==> src/rtl/lightcube_pkg.sv <==
// lightcube_pkg: shared cube geometry, frame type and source index constants
package lightcube_pkg;
  localparam int CUBE_N_DEF = 8;
  localparam int SRC_DEFAULT = 0;
  localparam int SRC_UART = 1;
  function automatic int frame_w(input int n);
    return n * n * n;
  endfunction
  localparam int FRAME_W = frame_w(CUBE_N_DEF);
  typedef logic [FRAME_W-1:0] frame_t;
endpackage

==> src/rtl/frame_src_mux.sv <==
// frame_src_mux: NUM_SRC-to-1 frame/valid selector; out-of-range select yields no valid
module frame_src_mux #(
  parameter int FW = 512,
  parameter int NUM_SRC = 2,
  parameter int SEL_W = 1
) (
  input  logic [SEL_W-1:0]      sel,
  input  logic [NUM_SRC*FW-1:0] frames_flat,
  input  logic [NUM_SRC-1:0]    valid,
  output logic [FW-1:0]         frame,
  output logic                  vld
);
  always_comb begin
    frame = '0;
    vld = 1'b0;
    for (int k = 0; k < NUM_SRC; k++)
      if (SEL_W'(k) == sel) begin
        frame = frames_flat[k*FW +: FW];
        vld = valid[k];
      end
  end
endmodule

==> src/rtl/frame_buffer_db.sv <==
// frame_buffer_db: double-buffered cube frame store with source select and drop/accept stats.
// Optional idle blanking enabled by FRAME_BUFFER_BLANK_TIMEOUT_EN.
module frame_buffer_db
  import lightcube_pkg::*;
#(
  parameter int CUBE_N = CUBE_N_DEF,
  parameter int NUM_SRC = 2,
  parameter int SEL_W = 1,
  parameter int CNT_W = 32,
  parameter int DROP_W = 16,
  parameter int TIMEOUT_CYCLES = 50_000_000,
  localparam int FW = frame_w(CUBE_N)
) (
  input  logic                  clk,
  input  logic                  rst,
  input  logic [SEL_W-1:0]      src_sel,
  input  logic [NUM_SRC*FW-1:0] src_frame_flat,
  input  logic [NUM_SRC-1:0]    src_valid,
  input  logic                  scan_done,
  output logic [FW-1:0]         frame_cube_flat,
  output logic                  pending,
  output logic [CNT_W-1:0]      frame_cnt,
  output logic [DROP_W-1:0]     drop_cnt,
  output logic                  stale
);
  logic [FW-1:0] mux_frame, front_q, front_d, back_q, back_d;
  logic mux_vld, pending_q, pending_d, sel_change, swap, drop, timeout;
  logic [SEL_W-1:0] sel_q;
  logic [CNT_W-1:0] frame_cnt_q, frame_cnt_d;
  logic [DROP_W-1:0] drop_cnt_q, drop_cnt_d;
  frame_src_mux #(.FW(FW), .NUM_SRC(NUM_SRC), .SEL_W(SEL_W)) u_mux (
    .sel(src_sel),
    .frames_flat(src_frame_flat),
    .valid(src_valid),
    .frame(mux_frame),
    .vld(mux_vld)
  );
`ifdef FRAME_BUFFER_BLANK_TIMEOUT_EN
  localparam int IW = $clog2(TIMEOUT_CYCLES + 1);
  localparam logic [IW-1:0] IDLE_MAX = IW'(TIMEOUT_CYCLES - 1);
  logic [IW-1:0] idle_q, idle_d;
  logic stale_q, stale_d;
  always_comb begin
    timeout = !mux_vld && !sel_change && idle_q == IDLE_MAX;
    idle_d = (mux_vld || sel_change) ? '0 : idle_q == IDLE_MAX ? idle_q : idle_q + 1'b1;
    stale_d = mux_vld ? 1'b0 : timeout ? 1'b1 : stale_q;
  end
  always_ff @(posedge clk) begin
    idle_q <= rst ? '0 : idle_d;
    stale_q <= rst ? 1'b0 : stale_d;
  end
  assign stale = stale_q;
`else
  assign timeout = 1'b0;
  assign stale = 1'b0;
`endif
  // A source switch discards the queued frame, so it also blocks the swap that cycle.
  always_comb begin
    sel_change = src_sel != sel_q;
    swap = scan_done && pending_q && !sel_change;
    drop = mux_vld && pending_q && !swap && !sel_change;
    front_d = timeout ? '0 : swap ? back_q : front_q;
    back_d = timeout ? '0 : mux_vld ? mux_frame : back_q;
    pending_d = !timeout && (mux_vld || (pending_q && !swap && !sel_change));
    frame_cnt_d = frame_cnt_q + CNT_W'(mux_vld);
    drop_cnt_d = (drop && !(&drop_cnt_q)) ? drop_cnt_q + 1'b1 : drop_cnt_q;
  end
  always_ff @(posedge clk) begin
    if (rst) begin
      front_q <= '0;
      back_q <= '0;
      pending_q <= 1'b0;
      sel_q <= '0;
      frame_cnt_q <= '0;
      drop_cnt_q <= '0;
    end else begin
      front_q <= front_d;
      back_q <= back_d;
      pending_q <= pending_d;
      sel_q <= src_sel;
      frame_cnt_q <= frame_cnt_d;
      drop_cnt_q <= drop_cnt_d;
    end
  end
  assign frame_cube_flat = front_q;
  assign pending = pending_q;
  assign frame_cnt = frame_cnt_q;
  assign drop_cnt = drop_cnt_q;
endmodule

==> config.mk <==
export PLATFORM = ihp-sg13g2
export DESIGN_NAME = frame_buffer_db
export DESIGN_NICKNAME = d
export VERILOG_FILES = /design/src/rtl/lightcube_pkg.sv /design/src/rtl/frame_src_mux.sv /design/src/rtl/frame_buffer_db.sv
export SDC_FILE = /design/constraint.sdc
export NUM_CORES = 2
export LEC_CHECK = 0
export BUFFER_PORTS_ARGS = -buffer_cell sg13g2_buf_2
export CAP_MARGIN = 0
export CORE_AREA = 20 20 531 534
export CTS_BUF_LIST = sg13g2_buf_4
export CTS_CLUSTER_DIAMETER = 100
export CTS_CLUSTER_SIZE = 8
export DETAILED_ROUTE_END_ITERATION = 8
export DIE_AREA = 0 0 551 554
export PLACE_DENSITY = 0.65
export SLEW_MARGIN = 15
export SYNTH_ARGS = -nofsm -noshare
export SYNTH_HDL_FRONTEND = slang
export SYNTH_HIERARCHICAL = 1
export SYNTH_SLANG_ARGS = --single-unit
==> constraint.sdc <==
create_clock -name clk -period 2.1 [get_ports clk]
set_input_delay 0.315 -clock clk [delete_from_list [all_inputs] [get_ports clk]]
set_output_delay 0.315 -clock clk [all_outputs]
set_load 0.01 [all_outputs]
==> results.txt <==
DRT iter0 DRCs: 3377
Reg clk slew, reported paths: 0.06 ns
Top post-synthesis cells by area: dfrbpq_1, nand2_1, mux2_1, a21oi_1, nand2b_1
Pwr/cell area: 311.0 nW/um^2
Starting Density: 0.3690
CTS tree: built
Via density: 5.486
Clock sinks: 1074
Pre-CTS setup slack: -0.08705 ns
Num CTS Buffers: 187
Largest net degree at the start of global routing: 17
CP bufs+invs: 5
Worst Hold Launch: src_sel
Core area: 260600 sq um
Crit path DAT: 2.24 ns
Setup TNS: 0 ns
PnR worst setup slack: 0.4101 ns
Total chip power: 42.72 mW
Final hold viol count: 0
R2R setup slack: 0.41 ns
Fmax: 591.8 MHz
Nets@finish: 10520
Syn. warnings: 4
Horiz. Die Dim: 551 microns
Violated checks: fanout limit
Minimum clock period: 1.690 ns
# rows: 135
# port buffers: 1590
Reg2reg end: frame_cube_flat[438]$_SDFFE_PP0P_
GR Util All Layers: 0.1376
Reg2Reg Launch Point: sel_q$_SDFF_PP0_
Root Driver: buf_4
Initial antenna violation count: 52
Data required, critical path: 2.65 ns
CP max FO: 8
Synthesized instance count: 5340
TritonRoute pass-1 iters: 5
Tightest Pin Transition: 0.4092 ns
Longest Clk Path Bufs: 4
Gp weighted congestion: 0.7071
H-Tree Depth: 5
Die Area: 305300 sq um
Die H: 554 microns
Unrepaired setup endpoints after global routing: false
Mean Syn Cell Area: 18.01 sq um
Worst skew pair latency: 0.70 ns
IO Pins: 1592
Total placed cells including tap cells: 8273
Drt wl/cell: 35.57 microns
Final slew viol count: 0
Pleak: 8685 nW
Setup Skew: 0.02850 ns
Worst-path cell with the longest stage delay: dfrbpq_1
Synthesized area: 96160 sq um
Hold depth: 7
Slew headroom: 0.8368
Worst path cell trace: xor2_1 > buf_8 > nand3b_1 > buf_8 > buf_2 > buf_2 > buf_1 > nand2_1 > a21oi_1
Register area share after synthesis: 0.5471
Area leader, netlist: dfrbpq_1
First-pass GRT wire length: 465200 microns
Flops & latches, synth: 1074
# DRC: 0
Fin cells: 9513
Period utilization: 0.8047
Max VDD drop: 11.73 mV
Max stage delay on crit path: 0.28 ns
Vias in the first global route: 53720
Fraction of layout cells with a size suffix above 1: 0.2025
Critical path class: register to register
Detailed Route WL: 338400 microns
Max Cap Viol: 0
Endpoints failing setup: 0
Hold endpoint: pending$_SDFF_PP0_
Hold WC Path Type: input pin to register
Vias: 52180
DRT antenna net count: 0
GRT overflow: 0
# Taps: 0
Critical path capture point type: register
CP Launch Type: register
Top cell type's share of synthesized area: 0.5471
Worst-case reg-to-reg path depth: 9
Largest delay share family, worst path: buffers and inverters
Status: complete, but fails checks
Synth-to-Final Area Change: 42.84%
Count of cell types in the netlist: 33
Max-fanout violation count: 1
HPWL Detailed: 271500 microns
==> layout make-up <==
cell class	count	area [sq um]
repair buffers	3334	37140
diodes	5	27.22
clock inverters	10	94.35
multi-input cells	3800	36720
clock buffers	197	2859
tie cells	1075	7802
flip-flops and latches	1074	52610
inverters	18	97.98
fillers	14130	123300
==> synthesized netlist by cell type <==
library cell     n
a21oi_1       1039
a221oi_1         1
and2_1           1
and3_1           2
and4_1           3
buf_1          199
buf_16          53
buf_2          110
buf_4           12
buf_8           72
dfrbpq_1      1074
inv_1           18
mux2_1         534
nand2_1       1551
nand2b_1       512
nand3_1         11
nand3b_1         2
nand4_1          8
nor2_1          45
nor2_2           1
nor2b_1         18
nor3_1          16
nor3_2           4
nor4_1          11
nor4_2           6
o21ai_1         10
or2_1            2
or3_1            5
or4_1            5
tiehi            1
tielo            1
xnor2_1          8
xor2_1           5
==> logic make-up after synthesis <==
| family | Yosys count | share of synthesized area |
|---|---|---|
| compound gates | 1050 | 0.09912 |
| xor+xnor | 13 | 0.001962 |
| buf+inv | 464 | 0.07089 |
| flops | 1074 | 0.5471 |
| mux | 534 | 0.1008 |
| other cells | 2 | 0.0001509 |
| simple gates | 2203 | 0.1800 |
==> metrics by stage <==
| stage | area (sq um) | hold slack, ns | util |
|---|---|---|---|
| global placement | 117600 | 0.2773 | 0.4511 |
| floorplan | 103900 | 0.2711 | - |
| detailed placement | 117600 | 0.2814 | 0.4511 |
| CTS | 137300 | 0.1472 | 0.5268 |
| global route | 137300 | 0.004726 | 0.5270 |
| finish | 137400 | 0.1894 | 0.5270 |
==> state kept, by name (all words and copies together), names as in the netlist <==
register,count
frame_cube_flat,512
pending,1
drop_cnt,16
frame_cnt,32
sel_q,1
back_q,512
==> metal layers <==
metal   vias to the layer above  wire length (microns)  global-route usage
Metal4                      162                  18870             0.01434
Metal1                    25770                      -                   -
Metal2                    24460                 150300              0.2944
Metal3                     1800                 165700              0.2429
Metal5                        -                   3518            0.003582
==> power by group <==
group / switching (mW) / internal (mW)
Combinational: 2.33 / 3.08
Sequential: 0.296 / 28.5
Clock: 5.03 / 3.51
==> layout by cell type (no fill, tap or decap), types with 10 or more instances in the layout <==
cell type	synthesis	routed
nor3_1	16	15
buf_8	72	22
buf_1	199	599
dfrbpq_1	1074	1074
nor4_1	11	11
a21oi_1	1039	1039
nor2_1	45	45
nand3_1	11	11
inv_1	18	20
dlygate4sd3_1	0	1027
nand2_1	1551	1551
o21ai_1	10	10
buf_2	110	1665
nand2b_1	512	512
nor2b_1	18	18
mux2_1	534	534
tiehi	1	1074
buf_4	12	215
==> tightest hold or removal path: cells and delay by family <==
kind | cells | cell delay (ns)
xor+xnor | 1 | 0.12
simple gates | 3 | 0.12
buf+inv | 3 | 0.29
==> repair_timing <==
item	CTS	global route
resized for setup	0	1
setup buffers	0	1
endpoints found under the hold margin	525	0
hold buffers	1027	0
endpoints found under the setup margin	0	46
==> how the worst max path moves through the flow <==
| stage | startpoint | depth (start not counted) | slack (ns) | to |
|---|---|---|---|---|
| after CTS | sel_q$_SDFF_PP0_ | 9 | 0.01 | frame_cube_flat[230]$_SDFFE_PP0P_ |
| after global placement | src_sel | 10 | -0.05 | frame_cube_flat[87]$_SDFFE_PP0P_ |
| after detailed placement | src_sel | 11 | -0.09 | frame_cube_flat[230]$_SDFFE_PP0P_ |
| after floorplan | src_sel | 10 | 0.49 | frame_cnt[31]$_SDFF_PP0_ |
| after global routing | sel_q$_SDFF_PP0_ | 10 | 0.19 | frame_cube_flat[230]$_SDFFE_PP0P_ |
| final | sel_q$_SDFF_PP0_ | 9 | 0.41 | frame_cube_flat[438]$_SDFFE_PP0P_ |
Note: power is estimated with default switching activity, not from simulation.
